==> config.mk <==
export PLATFORM = asap7
export DESIGN_NAME = out_channel_tx
export DESIGN_NICKNAME = d
export VERILOG_FILES = /design/src/rtl/router_pkg.sv /design/src/rtl/parity_acc.sv /design/src/rtl/out_channel_tx.sv
export SDC_FILE = /design/constraint.sdc
export NUM_CORES = 1
export LEC_CHECK = 0
export ABC_CLOCK_PERIOD_IN_PS = 690
export BUFFER_PORTS_ARGS = -buffer_cell BUFx2_ASAP7_75t_R
export CORE_MARGIN = 0.75
export CORE_UTILIZATION = 35
export CORNER = BC
export DETAILED_ROUTE_END_ITERATION = 6
export PLACE_DENSITY_LB_ADDON = 0.1
export SYNTH_ARGS = -nofsm -noshare
export SYNTH_HDL_FRONTEND = slang
export SYNTH_HIERARCHICAL = 1
export SYNTH_MINIMUM_KEEP_SIZE = 0
export SYNTH_SLANG_ARGS = --single-unit
==> constraint.sdc <==
# times in ps, capacitances in fF
create_clock -name i_clk -period 690 [get_ports i_clk]
set_input_delay 138 -clock i_clk [delete_from_list [all_inputs] [get_ports i_clk]]
set_output_delay 138 -clock i_clk [all_outputs]
set_load 3 [all_outputs]
==> src/rtl/router_pkg.sv <==
// router_pkg: shared channel widths, header field accessors and the
// output-channel state type used by both ends of the byte-serial link.
package router_pkg;

    localparam int DATA_SIZE       = 8;
    localparam int PKT_LENGTH_BITS = 5;
    localparam int ADDR_BITS       = DATA_SIZE - PKT_LENGTH_BITS;

    typedef enum logic [1:0] {
        S_IDLE,
        S_HDR,
        S_SEND,
        S_GAP
    } e_out_channel_state;

    function automatic logic [PKT_LENGTH_BITS-1:0] get_len(input logic [DATA_SIZE-1:0] hdr);
        return hdr[DATA_SIZE-1 -: PKT_LENGTH_BITS];
    endfunction

    function automatic logic [ADDR_BITS-1:0] get_addr(input logic [DATA_SIZE-1:0] hdr);
        return hdr[ADDR_BITS-1:0];
    endfunction

endpackage

==> src/rtl/parity_acc.sv <==
// parity_acc: byte-wide XOR accumulator; clear beats load, load beats accumulate.
module parity_acc #(
    parameter int W = 8
) (
    input  logic         i_clk,
    input  logic         i_rstn,
    input  logic         clr,
    input  logic         load,
    input  logic         en,
    input  logic [W-1:0] din,
    output logic [W-1:0] acc
);

    always_ff @(posedge i_clk or negedge i_rstn) begin
        if (!i_rstn)
            acc <= '0;
        else
            acc <= clr ? '0 : load ? din : en ? acc ^ din : acc;
    end

endmodule

==> src/rtl/out_channel_tx.sv <==
// out_channel_tx: pops one packet from the output FIFO and frames it on the
// byte channel with a trailing XOR parity byte and an enforced inter-packet gap.
module out_channel_tx #(
    parameter int DATA_SIZE       = router_pkg::DATA_SIZE,
    parameter int PKT_LENGTH_BITS = router_pkg::PKT_LENGTH_BITS,
    parameter int GAP_CYCLES      = 2
) (
    input  logic                 i_clk,
    input  logic                 i_rstn,
    input  logic [DATA_SIZE-1:0] i_fifo_data,
    input  logic                 i_fifo_empty,
    input  logic                 i_pkt_avail,
    input  logic                 i_dest_busy,
    input  logic                 i_clr_errors,
    output logic                 o_fifo_rd_en,
    output logic                 o_ch_en,
    output logic [DATA_SIZE-1:0] o_data_out,
    output logic                 o_busy,
    output logic                 o_pkt_sent,
    output logic                 o_len_error,
    output logic                 o_underflow_error,
    output logic                 o_error
);
    import router_pkg::*;

    localparam int CW = PKT_LENGTH_BITS + 1;
    localparam int GW = $clog2(GAP_CYCLES);

    e_out_channel_state         state, state_nxt;
    logic [PKT_LENGTH_BITS-1:0] len, len_nxt, hdr_len;
    logic [CW-1:0]              cnt, cnt_nxt, len_ext;
    logic [GW-1:0]              gap_cnt, gap_nxt;
    logic [DATA_SIZE-1:0]       out_nxt, parity;
    logic                       load_out, start, need_pop, acc_load, acc_en;
    logic                       sent_nxt, sent_d, set_len_err, set_uflow;
    logic                       clr_d, clr_pulse;

    assign hdr_len   = get_len(i_fifo_data);
    assign len_ext   = {1'b0, len};
    assign clr_pulse = i_clr_errors & ~clr_d;
    assign o_busy    = (state != S_IDLE);
    assign o_error   = o_len_error | o_underflow_error;

    parity_acc #(.W(DATA_SIZE)) u_parity (
        .i_clk (i_clk),
        .i_rstn(i_rstn),
        .clr   (state == S_IDLE),
        .load  (acc_load),
        .en    (acc_en),
        .din   (i_fifo_data),
        .acc   (parity)
    );

    // cnt is the number of bytes already handed to the output register;
    // the output register itself is the extra latency stage, so the final
    // byte is still on the channel during the first S_GAP cycle.
    always_comb begin
        state_nxt   = state;
        len_nxt     = len;
        cnt_nxt     = cnt;
        gap_nxt     = GW'(GAP_CYCLES - 2);
        out_nxt     = '0;
        load_out    = 1'b0;
        start       = 1'b0;
        need_pop    = 1'b0;
        acc_load    = 1'b0;
        acc_en      = 1'b0;
        sent_nxt    = 1'b0;
        set_len_err = 1'b0;
        case (state)
            S_IDLE: begin
                start     = i_pkt_avail & ~i_fifo_empty & ~i_dest_busy;
                state_nxt = start ? S_HDR : S_IDLE;
            end
            S_HDR: begin
                len_nxt = hdr_len;
                cnt_nxt = CW'(1);
                if (hdr_len == '0) begin
                    set_len_err = 1'b1;
                    state_nxt   = S_GAP;
                end else begin
                    load_out  = 1'b1;
                    out_nxt   = i_fifo_data;
                    acc_load  = 1'b1;
                    need_pop  = hdr_len >= PKT_LENGTH_BITS'(2);
                    state_nxt = (need_pop & i_fifo_empty) ? S_GAP : S_SEND;
                end
            end
            S_SEND: begin
                load_out = 1'b1;
                if (cnt == len_ext) begin
                    out_nxt   = parity;
                    sent_nxt  = 1'b1;
                    state_nxt = S_GAP;
                end else begin
                    out_nxt   = i_fifo_data;
                    acc_en    = 1'b1;
                    cnt_nxt   = cnt + CW'(1);
                    need_pop  = (cnt + CW'(1)) < len_ext;
                    state_nxt = (need_pop & i_fifo_empty) ? S_GAP : S_SEND;
                end
            end
            S_GAP: begin
                state_nxt = (gap_cnt == '0) ? S_IDLE : S_GAP;
                gap_nxt   = (gap_cnt == '0) ? gap_cnt : gap_cnt - GW'(1);
            end
        endcase
        o_fifo_rd_en = i_rstn & (start | (need_pop & ~i_fifo_empty));
        set_uflow    = need_pop & i_fifo_empty;
    end

    always_ff @(posedge i_clk or negedge i_rstn) begin
        if (!i_rstn) begin
            state             <= S_IDLE;
            len               <= '0;
            cnt               <= '0;
            gap_cnt           <= '0;
            o_ch_en           <= 1'b0;
            o_data_out        <= '0;
            sent_d            <= 1'b0;
            o_pkt_sent        <= 1'b0;
            clr_d             <= 1'b0;
            o_len_error       <= 1'b0;
            o_underflow_error <= 1'b0;
        end else begin
            state             <= state_nxt;
            len               <= len_nxt;
            cnt               <= cnt_nxt;
            gap_cnt           <= gap_nxt;
            o_ch_en           <= load_out;
            o_data_out        <= out_nxt;
            sent_d            <= sent_nxt;
            o_pkt_sent        <= sent_d;
            clr_d             <= i_clr_errors;
            o_len_error       <= set_len_err | (o_len_error & ~clr_pulse);
            o_underflow_error <= set_uflow | (o_underflow_error & ~clr_pulse);
        end
    end

endmodule

==> asap7_excerpts/config.mk <==
# From asap7/config.mk (excerpt)
# The design's config.mk overrides what is set with ?=.
export DONT_USE_CELLS          = *x1p*_ASAP7* *xp*_ASAP7*
export DONT_USE_CELLS          += SDF* ICG*
export IO_PLACER_H             ?= M4
export IO_PLACER_V             ?= M5
export PLACE_DENSITY ?= 0.60
export MIN_ROUTING_LAYER       ?= M2
export MIN_CLK_ROUTING_LAYER   ?= M4
export MAX_ROUTING_LAYER       ?= M7
==> asap7_excerpts/tech.lef <==
# From asap7/lef/asap7_tech_1x_201209.lef (excerpt)
LAYER M2
  TYPE ROUTING ;
  DIRECTION HORIZONTAL ;
  WIDTH 0.018 ;
  PITCH 0.045 0.036 ;
END M2
LAYER M3
  TYPE ROUTING ;
  DIRECTION VERTICAL ;
  PITCH 0.036 ;
  WIDTH 0.018 ;
END M3
LAYER M4
  TYPE ROUTING ;
  DIRECTION HORIZONTAL ;
  PITCH 0.048 ;
  WIDTH 0.024 ;
END M4
LAYER M5
  TYPE ROUTING ;
  DIRECTION VERTICAL ;
  PITCH 0.048 ;
  WIDTH 0.024 ;
END M5
LAYER M6
  TYPE ROUTING ;
  DIRECTION HORIZONTAL ;
  PITCH 0.064 ;
  WIDTH 0.032 ;
END M6
LAYER M7
  TYPE ROUTING ;
  DIRECTION VERTICAL ;
  PITCH 0.064 ;
  WIDTH 0.032 ;
  TYPE ROUTING ;
  DIRECTION VERTICAL ;
END M7
# From asap7/lef/asap7sc7p5t_28_R_1x_220121a.lef (excerpt)
SITE asap7sc7p5t
  CLASS CORE ;
  SIZE 0.054 BY 0.270 ;
END asap7sc7p5t
==> asap7_excerpts/setRC.tcl <==
# From asap7/setRC.tcl (excerpt)
# Resistance in kohm and capacitance in fF, per um of wire. Final timing uses extracted values instead.
set_layer_rc -layer M2 -resistance 4.62311E-02 -capacitance 1.84542E-01
set_layer_rc -layer M3 -resistance 3.63251E-02 -capacitance 1.53955E-01
set_layer_rc -layer M4 -resistance 2.03083E-02 -capacitance 1.89434E-01
set_layer_rc -layer M5 -resistance 1.93005E-02 -capacitance 1.71593E-01
set_layer_rc -layer M6 -resistance 1.18619E-02 -capacitance 1.76146E-01
set_layer_rc -layer M7 -resistance 1.25311E-02 -capacitance 1.47030E-01
set_wire_rc -signal -resistance 3.23151E-02 -capacitance 1.73323E-01
set_wire_rc -clock -resistance 5.13971E-02 -capacitance 1.44549E-01
==> asap7_excerpts/cells.lib <==
/* Parts of the Liberty data used for synthesis and timing (excerpt, values as in the source). It
   holds, for a selection of cell families, the type with the most total area after synthesis of the
   first run. It also covers part of the worst setup path after synthesis of the first run. Delay
   tables are given for some arcs of that path, cut to the rows and columns near its slews and
   loads. Where several tables fit an arc's edges, the slowest sets its delay; tables that set no
   delay on this path are left out. Units and nominal conditions, the same in each file, are given
   once. Other cells, attributes and tables are omitted. */
/* asap7/lib/NLDM/asap7sc7p5t_AO_RVT_FF_nldm_211120.lib.gz */
library (asap7sc7p5t_AO_RVT_FF_nldm_211120) {
  delay_model : table_lookup;
  capacitive_load_unit (1,ff);
  leakage_power_unit : "1pW";
  time_unit : "1ps";
  voltage_unit : "1V";
  nom_temperature : 0;
  nom_voltage : 0.77;
  operating_conditions (PVT_0P77V_0C) {
    process : 1;
    temperature : 0;
    voltage : 0.77;
  }
  lu_table_template (delay_template_7x7_x1) {
    variable_1 : input_net_transition;
    variable_2 : total_output_net_capacitance;
  }
  cell (AO21x1_ASAP7_75t_R) {
    area : 0.08748;
    leakage_power () {
      value : 82.0151;
    }
    pin (Y) {
      direction : output;
      function : "(A1 * A2) + (B)";
    }
    pin (A1) {
      direction : input;
      capacitance : 0.620008;
    }
    pin (A2) {
      direction : input;
      capacitance : 0.634173;
    }
    pin (B) {
      direction : input;
      capacitance : 0.634463;
    }
  }
  cell (AO31x2_ASAP7_75t_R) {
    area : 0.23328;
    pin (Y) {
      direction : output;
      function : "(A1 * A2 * A3) + (B)";
      timing () {
        related_pin : "B";
        timing_sense : positive_unate;
        timing_type : combinational;
        when : "(A1 * A2 * !A3)";
        cell_fall (delay_template_7x7_x1) {
          index_1 ("5, 10");
          index_2 ("1.44, 2.88");
          values ( \
            "14.5239, 16.7646", \
            "16.0038, 18.3179" \
          );
        }
      }
    }
    pin (A1) {
      direction : input;
      capacitance : 1.23661;
    }
    pin (A2) {
      direction : input;
      capacitance : 1.15767;
    }
    pin (A3) {
      direction : input;
      capacitance : 1.1476;
    }
    pin (B) {
      direction : input;
      capacitance : 0.995971;
    }
  }
}
/* asap7/lib/NLDM/asap7sc7p5t_INVBUF_RVT_FF_nldm_220122.lib.gz */
library (asap7sc7p5t_INVBUF_RVT_FF_nldm_211120) {
  cell (INVx1_ASAP7_75t_R) {
    area : 0.04374;
    leakage_power () {
      value : 32.6162;
    }
    pin (Y) {
      direction : output;
      function : "!A";
    }
    pin (A) {
      direction : input;
      capacitance : 0.683716;
    }
  }
}
/* asap7/lib/NLDM/asap7sc7p5t_OA_RVT_FF_nldm_211120.lib.gz */
library (asap7sc7p5t_OA_RVT_FF_nldm_211120) {
  lu_table_template (delay_template_7x7_x1) {
    variable_1 : input_net_transition;
    variable_2 : total_output_net_capacitance;
  }
  cell (OA211x2_ASAP7_75t_R) {
    area : 0.11664;
    pin (Y) {
      direction : output;
      function : "(A1 * B * C) + (A2 * B * C)";
      timing () {
        related_pin : "A2";
        timing_sense : positive_unate;
        timing_type : combinational;
        cell_fall (delay_template_7x7_x1) {
          index_1 ("5, 10");
          index_2 ("2.88, 5.76");
          values ( \
            "25.0591, 29.6048", \
            "26.3436, 30.8953" \
          );
        }
      }
    }
    pin (A1) {
      direction : input;
      capacitance : 0.541166;
    }
    pin (A2) {
      direction : input;
      capacitance : 0.570419;
    }
    pin (B) {
      direction : input;
      capacitance : 0.437017;
    }
    pin (C) {
      direction : input;
      capacitance : 0.447261;
    }
  }
}
/* asap7/lib/NLDM/asap7sc7p5t_SIMPLE_RVT_FF_nldm_211120.lib.gz */
library (asap7sc7p5t_SIMPLE_RVT_FF_nldm_250407) {
  lu_table_template (delay_template_7x7) {
    variable_1 : input_net_transition;
    variable_2 : total_output_net_capacitance;
  }
  cell (AND3x1_ASAP7_75t_R) {
    area : 0.08748;
    pin (Y) {
      direction : output;
      function : "(A * B * C)";
      timing () {
        related_pin : "C";
        timing_sense : positive_unate;
        timing_type : combinational;
        cell_fall (delay_template_7x7) {
          index_1 ("5, 10, 20");
          index_2 ("0.72, 1.44, 2.88");
          values ( \
            "11.4215, 13.3751, 16.9057", \
            "13.1027, 15.0537, 18.5917", \
            "15.9746, 17.9579, 21.5274" \
          );
        }
      }
    }
    pin (A) {
      direction : input;
      capacitance : 0.653322;
    }
    pin (B) {
      direction : input;
      capacitance : 0.612447;
    }
    pin (C) {
      direction : input;
      capacitance : 0.645417;
    }
  }
  cell (NAND2x1_ASAP7_75t_R) {
    area : 0.08748;
    cell_leakage_power : 73.0228;
    leakage_power () {
      value : 73.0228;
    }
    pin (Y) {
      direction : output;
      function : "(!A) + (!B)";
    }
    pin (A) {
      direction : input;
      capacitance : 1.07898;
    }
    pin (B) {
      direction : input;
      capacitance : 1.08055;
    }
  }
  cell (OR4x1_ASAP7_75t_R) {
    area : 0.10206;
    pin (Y) {
      direction : output;
      function : "(A) + (B) + (C) + (D)";
      timing () {
        related_pin : "D";
        timing_sense : positive_unate;
        timing_type : combinational;
        cell_fall (delay_template_7x7) {
          index_1 ("5, 10");
          index_2 ("0.72, 1.44, 2.88");
          values ( \
            "25.4774, 28.3551, 33.0621", \
            "26.2724, 29.148, 33.85" \
          );
        }
      }
    }
    pin (A) {
      direction : input;
      capacitance : 0.65693;
    }
    pin (B) {
      direction : input;
      capacitance : 0.613645;
    }
    pin (C) {
      direction : input;
      capacitance : 0.612334;
    }
    pin (D) {
      direction : input;
      capacitance : 0.630443;
    }
  }
  cell (XNOR2x2_ASAP7_75t_R) {
    area : 0.16038;
    cell_leakage_power : 154.365;
    leakage_power () {
      value : 154.365;
    }
    pin (Y) {
      direction : output;
      function : "(A * B) + (!A * !B)";
    }
    pin (A) {
      direction : input;
      capacitance : 1.08224;
    }
    pin (B) {
      direction : input;
      capacitance : 1.01434;
    }
  }
}
/* asap7/lib/NLDM/asap7sc7p5t_SEQ_RVT_FF_nldm_220123.lib */
library (asap7sc7p5t_SEQ_RVT_FF_nldm_220123) {
  cell (DFFASRHQNx1_ASAP7_75t_R) {
    area : 0.37908;
    leakage_power () {
      value : 190.671;
    }
    pin (QN) {
      direction : output;
      function : "IQN";
    }
    pin (CLK) {
      direction : input;
      capacitance : 0.503152;
    }
    pin (D) {
      direction : input;
      capacitance : 0.623429;
    }
    pin (RESETN) {
      direction : input;
      capacitance : 0.802909;
    }
    pin (SETN) {
      direction : input;
      capacitance : 1.16446;
    }
    ff (IQN,IQNN) {
      clear : "!SETN";
      clocked_on : "CLK";
      next_state : "!D";
      preset : "!RESETN";
    }
  }
}
Cells and area after synthesis of the first run, for the excerpt's cell types
- cells by type (library cell ; count ; area (sq um)):
    DFFASRHQNx1 ; 35 ; 13.268
    INVx1 ; 37 ; 1.618
    AO21x1 ; 17 ; 1.487
    XNOR2x2 ; 7 ; 1.123
    NAND2x1 ; 10 ; 0.875
    AND3x1 ; 8 ; 0.700
    OR4x1 ; 4 ; 0.408
    OA211x2 ; 3 ; 0.350
    AO31x2 ; 1 ; 0.233
    types not in the excerpt (24) ; 78 ; 8.865
    total ; 200 ; 28.927

Worst setup path after synthesis of the first run, arc by arc
No wires, ideal clock.
- kind: input -> output
- arrival at the input port: 138.0 ps
- arcs (library cell ; pins ; transitions ; input transition (ps) ; fanout ; load capacitance (fF) ; cell delay (ps) ; output arrival (ps)):
    OR4x1 ; D to Y ; fall to fall ; 0.0 ; 2 ; 1.20 ; 26.6 ; 164.6
    AND3x1 ; C to Y ; fall to fall ; 12.5 ; 1 ; 1.00 ; 14.6 ; 179.2
    AO31x2 ; B to Y ; fall to fall ; 7.8 ; 3 ; 1.83 ; 16.0 ; 195.1
    OA211x2 ; A2 to Y ; fall to fall ; 7.8 ; 1 ; 3.00 ; 26.0 ; 221.1
- arrival time: 221.1 ps
- data required time: 552.0 ps
- path slack: 330.9 ps

==> results of run 1 <==
final cells by class:
class                           count  share of cell area
Clock buffer                        7             0.01971
Clock inverter                      1            0.002571
Inverter                           38             0.04970
Multi-Input combinational cell    115              0.3766
Sequential cell                    35              0.3899
Tap cell                           66             0.05656
Tie cell                           35             0.04499
Timing Repair Buffer               28             0.05998
final timing paths:
path	slack, ps	end	cells past startpoint	from
min in group asynchronous	116	cnt[0]	1	i_rstn
worst min-delay path	32	o_pkt_sent	1	sent_d
worst max-delay path	280	o_fifo_rd_en	7	cnt[0]
worst max register to register	441	u_parity/acc[6]	6	cnt[0]
worst min register to register	32	o_pkt_sent	1	sent_d
max in group asynchronous	548	sent_d	1	i_rstn
state kept, by name, indices dropped and copies added, names as in the netlist:
signal,flops
clr_d,1
cnt,6
len,5
o_ch_en,1
o_data_out,8
o_len_error,1
o_pkt_sent,1
o_underflow_error,1
sent_d,1
state,2
u_parity/acc,8
layer usage:
layer  vias to the layer above  track usage
M7                           -            0
M6                           0            0
M5                           0      0.01437
M4                          16      0.02288
M3                          89       0.1128
M2                        1079       0.1538
M1                         752            -
stage by stage:
| step | hold WS, ps | total power, uW | util |
|---|---|---|---|
| after global placement | 31.14 | 341.7 | 0.4116 |
| after global routing | 32.16 | 404.3 | 0.4210 |
| after floorplan | 30.83 | 319.3 | - |
| final | 31.53 | 386.8 | 0.4210 |
| after detailed placement | 31.53 | 341.0 | 0.4116 |
| after CTS | 31.71 | 390.1 | 0.4210 |
cells in the mapped netlist, types with 4 or more instances:
master       instances
AOI211x1             8
AO22x1               8
AO32x1               7
AND3x1               8
NAND2x1             10
OA21x2               4
OR4x1                4
AO21x1              17
DFFASRHQNx1         35
AND2x2               8
INVx1               37
OR3x1                6
NOR2x1               6
OAI21x1              5
XNOR2x2              7
power breakdown:
group          switching, uW  leakage, uW  internal [uW]
clock network           26.7     0.000554           22.3
registers               30.0      0.00383            103
logic                    106       0.0102           98.8
total                    163       0.0146            224
logic make-up after synthesis:
group / Yosys count / synth area share
AOI/OAI and AO/OA: 57 / 0.2404
buffers and inverters: 48 / 0.09526
and+or+nand+nor: 49 / 0.1522
DFF: 35 / 0.4587
other: 2 / 0.003024
xor gates and xnor gates: 9 / 0.05040
worst max-delay path, cell delays in order, from the launching register on:
cell and delay (ps):
DFFASRHQNx1 68, OR3x2 36, AND3x2 17, OR4x1 25, OR4x1 30, AO31x2 16
OA211x2 22, BUFx2 18
==> run_results.csv, run 1 <==
group,metric,value,unit
outcome,status,"completed",
yosys,synthCells,200,
placed_design,gp_congestion,0.5423,
placed_design,dp_hpwl,396.3,microns
yosys,synth_top_cell_area_share,0.4587,
yosys,yosys.cell_types.count,33,
drt,drtIter0Drc,46,
drt,top_layer,"M5",
finish,nFillCells,424,
floorplanning,start_util,0.3579,
drt,drt_first_pass_iters,4,
clocking,cts_tree,"done",
timing,hold_viol_final,0,
grt,grt_pass1_vias,1805,
power,power.density,11370,mW/mm^2
clocking,clk_latency,39,ps
placed_design,dp.cells,317,
power,max-vdd-ir-drop,2.315,mV
finish,final_nets,272,
finish,area_growth,17.64,%
yosys,avgSynthCellArea,0.1446,sq um
finish,final_area,34.03,sq um
drt,antenna_left,0,
yosys,yosys_warnings,33,
timing,slew_violations,0,
drt,drc_errors,0,
finish,fin_cells,325,
yosys,ys_ff_latch,35,
timing,finalCritPeriodShare,0.5944,
floorplanning,fp.dieArea,112.2,sq um
placed_design,numPortBuffers,28,
drt,wl_m3,248,microns
yosys,synth_flop_cell,"DFFASRHQNx1",
floorplanning,fp-row-count,33,
grt,grt_remaining_overflow,0,
worst_hold_path,min_path_type,"register to register",
yosys,ys_seq_area_frac,0.4587,
yosys,yosys.area.top_type,"DFFASRHQNx1",
timing,clock.fmax,2.438,GHz
floorplanning,die_h,10.59,microns
drt,drt-vias-per-instance,5.957,
clocking,cts-root-buf,"BUFx2",
worst_setup_path,path_class,"register to output port",
worst_setup_path,cp-start-kind,"register",
clocking,cts_sinks,35,
finish,antenna_cells,0,
grt,grt_max_degree,37,
timing,finalSetupViolCount,0,
clocking,clk_pin_slew,25,ps
clocking,post-cts-setup-buffers,0,
drt,via_count,1936,
yosys,netlist_area,28.93,sq um
timing,layout_setup_ws,279.9,ps
drt,m4_length,42,microns
drt,routedWlPerCell,1.658,microns
finish,layout_commonest_cell,"INVx1",
worst_setup_path,endpoint_kind,"output port",
timing,min_period,410.1,ps
finish,layout_common_cells,"37 x INVx1, 35 x DFFASRHQNx1, 35 x TIEHIx1",
finish,regArea,13.27,sq um
timing,finalSetupTns,0,ps
worst_setup_path,required,552,ps
placed_design,place_ws,284.9,ps
drt,wl,539,microns
flow_run,drv_cap,0,
timing,tightest_slew,118.1,ps
timing,rsz0062_at_grt,"no",
clocking,h-tree-depth,2,
placed_design,placed_area,33.27,sq um
floorplanning,io_pins,29,
floorplanning,core_area,80.83,sq um
timing,fin_worst_skew,3.310,ps
yosys,synth_area_leaders,"DFFASRHQNx1 46%, INVx1 5.6%, AO21x1 5.1%",
finish,multi_input_area,12.82,sq um
worst_setup_path,arrival,272,ps
clocking,cts_buffers,5,
worst_setup_path,critPathMaxFanout,8,
power,p_leak,0.01456,uW
grt,grt_usage,0.06187,
grt,grt_pass1_wl,874,microns
clocking,clockBufferDepth,2,
timing,maxSlewHeadroom,0.6310,
clocking,postCtsHoldBufs,0,
floorplanning,dieWidth,10.59,microns
yosys,ys_async_sr_fraction,1.000,
clocking,ctsResizeCount,0,
drt,m2Wirelength,235,microns
finish,layout-drive-gt1-share,0.2625,
No activity file was read; power rests on OpenSTA's default activity.
==> inputs of run 2 (changes only) <==
Settings changed: ABC_CLOCK_PERIOD_IN_PS 690 to 337.
Clock period 690 ps to 337 ps, I/O delays scaled along.
==> run 2 against run 1 <==
Worst setup slack got worse by 260 ps. Via count grew 1.9%. Register-to-register slack got worse by 350 ps. Final cell count increased by 1.8%. Total power grew 110%. Critical path type unchanged. Highest routed layer unchanged.
==> run_results.csv, run 2 (synthesized netlist as in run 1, its figures left out) <==
group,metric,value,unit
clocking,cts_sinks,35,
finish,antenna_cells,0,
drt,via_count,1973,
timing,maxSlewHeadroom,0.7422,
outcome,status,"completed",
grt,grt_pass1_vias,1788,
worst_setup_path,cpPeakStageDelay,54,ps
drt,antenna_left,0,
placed_design,gp_congestion,0.5563,
timing,min_period,322.0,ps
placed_design,numPortBuffers,28,
worst_setup_path,timing.critical_path.mode_cell,"OR4x1",
worst_setup_path,endpoint_kind,"output port",
clocking,cts-root-buf,"BUFx2",
finish,final_nets,278,
worst_hold_path,min_path_type,"primary input to register",
worst_setup_path,critPathMaxFanout,5,
timing,tightest_slew,82.51,ps
floorplanning,start_util,0.3579,
power,p_leak,0.01513,uW
timing,finalCritPeriodShare,0.9556,
clocking,cts_tree,"done",
floorplanning,fp.dieArea,112.2,sq um
drt,wl_m3,265,microns
drt,wl,565,microns
timing,fin_worst_skew,3.581,ps
floorplanning,core_area,80.83,sq um
drt,drtIter0Drc,33,
clocking,h-tree-depth,2,
grt,grt_max_degree,36,
finish,nFillCells,478,
worst_setup_path,worst-path-buf-inv,1,
worst_setup_path,cp_cell_sequence,"OR3x2 -> AND3x2 -> OR4x1 -> OR4x1 -> AO31x2 -> OA211x2 -> BUFx2",
timing,clock.fmax,3.105,GHz
finish,layout-drive-gt1-share,0.2792,
drt,m4_length,47,microns
clocking,clockBufferDepth,2,
floorplanning,dieWidth,10.59,microns
grt,grt_remaining_overflow,0,
floorplanning,fp-row-count,33,
finish,reg_top3,"o_data_out: 8 flops, u_parity/acc: 8 flops, cnt: 6 flops",
finish,layout_commonest_cell,"INVx1",
placed_design,placed_area,33.62,sq um
clocking,clk_latency,39,ps
timing,finalSetupViolCount,0,
grt,grt_pass1_wl,893,microns
drt,m2Wirelength,240,microns
drt,routedWlPerCell,1.707,microns
power,power.density,23410,mW/mm^2
power,max-vdd-ir-drop,4.746,mV
clocking,cts_buffers,5,
worst_setup_path,crit_path_top_delay_cell,"DFFASRHQNx1",
floorplanning,io_pins,29,
timing,slew_violations,0,
timing,rsz0062_at_grt,"no",
worst_setup_path,path_class,"register to output port",
worst_setup_path,required,270,ps
worst_setup_path,cp_top_family,"simple AND/OR/NAND/NOR gates",
clocking,ctsResizeCount,0,
timing,finalSetupTns,0,ps
worst_setup_path,cp-start-kind,"register",
grt,grt_usage,0.06480,
finish,final_area,34.57,sq um
clocking,clk_pin_slew,27,ps
finish,area_growth,19.50,%
placed_design,dp_hpwl,417.6,microns
finish,layout_common_cells,"37 x INVx1, 35 x DFFASRHQNx1, 35 x TIEHIx1",
floorplanning,die_h,10.59,microns
worst_setup_path,arrival,255,ps
flow_run,drv_cap,0,
drt,drc_errors,0,
drt,drt-vias-per-instance,5.961,
timing,hold_viol_final,0,
drt,drt_first_pass_iters,3,
[run 2: changes by cell type in the layout (fill, tap and decap cells not counted)]
| cell | before | now |
|---|---|---|
| BUFx2 | 34 | 33 |
| BUFx3 | 0 | 6 |
| INVx4 | 1 | 2 |
[run 2: worst paths after layout]
kind                              start         endpoint  slack [ps]  cells past startpoint
max                              cnt[1]     o_fifo_rd_en          15                      7
min                        i_clr_errors            clr_d          25                      1
max reg2reg                      cnt[0]  u_parity/acc[6]          93                      7
min reg2reg                      sent_d       o_pkt_sent          32                      1
max in group asynchronous        i_rstn  u_parity/acc[6]         265                      2
min in group asynchronous        i_rstn           cnt[0]          49                      2
[run 2: layer usage]
metal	vias to the layer above	part of all wire	track usage
M5	0	0.021	0.01474
M4	14	0.083	0.02325
M3	84	0.47	0.1283
M1	764	-	-
M2	1111	0.42	0.1501
M6	0	0	0
M7	-	0	0
[run 2: layout make-up]
cell class              instances  area [sq um]  area share
repair buffers                 34         2.566     0.07423
clock buffers                   6        0.5978     0.01729
inverters                      38         1.691     0.04892
tie cells                      35         1.531     0.04429
well taps                      66         1.925     0.05567
multi-input cells             115         12.82      0.3707
flip-flops and latches         35         13.27      0.3838
clock inverters                 2        0.1750    0.005061
[run 2: metrics by stage]
step                hold WS [ps]  instances  worst slack [ps]  utilization  power, uW
global route               21.18        331             5.556       0.4277      844.0
finish                     25.17        331             14.96       0.4277      809.3
detailed placement         31.62        321             46.70       0.4159      707.4
global placement           30.95        321             48.05       0.4159      707.2
floorplan                  30.83        233             75.25            -      653.7
CTS                        23.29        331             13.87       0.4277      816.1
[run 2: what timing repair did]
item                                    CTS  global route
endpoints found under the setup margin    1             0
hold buffers                              0             0
setup buffers                             2             0
endpoints found under the hold margin     0             0
[run 2: where the power goes]
group          total (uW)  internal, uW  switching, uW
clock                 103          44.0           58.6
combinational         445           213            232
sequential            261           211           50.1
[run 2: worst reg2reg max path: cells and delay by family (launching register included)]
kind	cells	stage delay, ps
buffers and inverters	2	57
and+or+nand+nor	2	40
xor gates and xnor gates	1	27
AOI/OAI and AO/OA	2	58
DFF	1	50
==> inputs of run 3 (changes only) <==
Settings changed: ABC_AREA set to 1, ABC_CLOCK_PERIOD_IN_PS 337 to 410.
Clock period 337 ps to 410 ps, I/O delays scaled along.
==> run 3 against run 2 <==
Register-to-register slack better by 40 ps. Clock skew is 0.54 ps lower. Critical path depth is 4 higher. Utilization is 0.38 points lower. Sequential cell count stayed put. Largest power group unchanged.
==> run_results.csv, run 3 <==
group,metric,value,unit
drt,wl,529,microns
grt,grt_max_degree,36,
yosys,yosys_warnings,33,
yosys,yosys.cell_types.count,28,
power,power.density,19490,mW/mm^2
drt,drt-vias-per-instance,5.402,
grt,grt_usage,0.05786,
timing,maxSlewHeadroom,0.6832,
yosys,netlist_area,30.76,sq um
worst_setup_path,required,328,ps
yosys,synth_area_leaders,"DFFASRHQNx1 43%, INVx1 8.1%, XOR2x2 7.8%",
placed_design,gp_congestion,0.5251,
grt,grt_remaining_overflow,0,
yosys,ys_ff_latch,35,
clocking,ctsResizeCount,0,
floorplanning,dieWidth,10.88,microns
worst_setup_path,endpoint_kind,"output port",
finish,layout-drive-gt1-share,0.2457,
grt,grt_pass1_wl,881,microns
drt,drt_first_pass_iters,2,
placed_design,dp.cells,353,
drt,m2Wirelength,239,microns
yosys,ys_async_sr_fraction,1.000,
drt,antenna_left,0,
placed_design,place_ws,106.0,ps
floorplanning,fp.dieArea,118.3,sq um
clocking,cts-root-buf,"BUFx2",
finish,regArea,13.27,sq um
finish,layout_common_cells,"57 x INVx1, 35 x DFFASRHQNx1, 35 x TIEHIx1",
power,max-vdd-ir-drop,3.277,mV
timing,slew_violations,0,
floorplanning,io_pins,29,
worst_setup_path,cp-start-kind,"register",
clocking,cts_buffers,5,
outcome,status,"completed",
timing,finalSetupViolCount,0,
floorplanning,core_area,85.76,sq um
timing,finalSetupTns,0,ps
yosys,synth_top_cell_area_share,0.4313,
finish,layout_commonest_cell,"INVx1",
worst_hold_path,min_path_type,"register to register",
clocking,postCtsHoldBufs,0,
finish,nFillCells,480,
timing,fin_worst_skew,3.040,ps
finish,antenna_cells,0,
yosys,avgSynthCellArea,0.1343,sq um
worst_setup_path,critPathMaxFanout,7,
drt,routedWlPerCell,1.465,microns
worst_setup_path,path_class,"register to output port",
drt,m4_length,24,microns
placed_design,numPortBuffers,28,
yosys,ys_seq_area_frac,0.4313,
drt,drtIter0Drc,47,
yosys,synthTopCellsByCount,"57 x INVx1, 35 x DFFASRHQNx1, 27 x NOR2x1",
timing,finalCritPeriodShare,0.8564,
drt,top_layer,"M5",
worst_setup_path,arrival,269,ps
drt,via_count,1950,
drt,wl_m3,247,microns
grt,grt_pass1_vias,1873,
yosys,yosys.area.top_type,"DFFASRHQNx1",
floorplanning,fp-row-count,34,
timing,rsz0062_at_grt,"no",
finish,multi_input_area,13.87,sq um
yosys,synthCells,229,
timing,tightest_slew,101.4,ps
floorplanning,start_util,0.3587,
placed_design,dp_hpwl,394.6,microns
finish,final_area,36.35,sq um
yosys,yosysMostFrequentCell,"INVx1",
yosys,synth_flop_cell,"DFFASRHQNx1",
clocking,clk_pin_slew,28,ps
finish,final_nets,306,
clocking,clk_latency,39,ps
timing,hold_viol_final,0,
clocking,post-cts-setup-buffers,0,
timing,layout_setup_ws,58.89,ps
worst_setup_path,reg2reg_slack,133,ps
power,p_leak,0.01640,uW
clocking,cts_tree,"done",
timing,clock.fmax,2.848,GHz
timing,min_period,351.1,ps
finish,reg_top3,"o_data_out: 8 flops, u_parity/acc: 8 flops, cnt: 6 flops",
clocking,h-tree-depth,2,
finish,fin_cells,361,
clocking,cts_sinks,35,
floorplanning,die_h,10.88,microns
finish,area_growth,18.15,%
flow_run,drv_cap,0,
placed_design,placed_area,35.58,sq um
power,total_power,708.3,uW
drt,drc_errors,0,
clocking,clockBufferDepth,2,
-- run 3: cell types whose count changed after synthesis, sizes merged, moves of 8 or more --
cell / previous run / this run
NAND2: 10 / 22
OAI21: 5 / 14
XNOR2: 8 / 0
AOI211: 8 / 0
INV: 38 / 61
XOR2: 1 / 15
AND3: 9 / 0
NOR2: 6 / 30
-- run 3: cells by family after synthesis --
family / synth area share
buf+inv: 0.1152
compound gates: 0.1711
flops: 0.4313
simple gates: 0.2014
other cells: 0.002844
xor+xnor: 0.07820
-- run 3: final cells by class --
cell class | count | share of cell area
Tap cell | 68 | 0.05455
Inverter | 61 | 0.07702
Multi-Input combinational cell | 125 | 0.3815
Tie cell | 35 | 0.04212
Sequential cell | 35 | 0.3650
Clock inverter | 2 | 0.004813
Timing Repair Buffer | 29 | 0.05856
Clock buffer | 6 | 0.01645
-- run 3: where the power goes --
part	internal, uW	switching (uW)	leakage (uW)
Sequential	177	47.8	0.00380
Combinational	168	230	0.0120
Clock	36.5	49.5	0.000576
-- run 3: path summary, 6_finish.rpt --
path                       startpoint              end  cells after the start
max                            cnt[0]     o_fifo_rd_en                     11
min                            sent_d       o_pkt_sent                      1
min reg2reg                    sent_d       o_pkt_sent                      1
min in group asynchronous      i_rstn            clr_d                      2
max in group asynchronous      i_rstn           len[4]                      2
max reg2reg                  state[1]  u_parity/acc[0]                      7
-- run 3: stage by stage --
step           utilization  hold slack [ps]
2_1_floorplan            -            30.83
3_3_place_gp        0.4148            30.93
3_5_place_dp        0.4148            31.06
4_1_cts             0.4238            31.42
5_1_grt             0.4238            32.05
6_report            0.4238            31.20
-- run 3: layer usage --
layer,vias to the layer above,global-route usage
M6,0,0
M1,780,-
M7,-,0
M2,1087,0.1379
M4,19,0.01472
M3,64,0.1108
M5,0,0.01915
-- run 3: critical path, cell delays in order, from the launching register on --
cell	delay, ps
DFFASRHQNx1	70
NOR2x1	31
NAND2x1	23
NAND2x1	14
INVx1	10
NAND2x1	8
NAND2x1	11
NOR2x1	10
OAI21x1	15
NAND2x1	9
AOI21x1	9
BUFx2	17
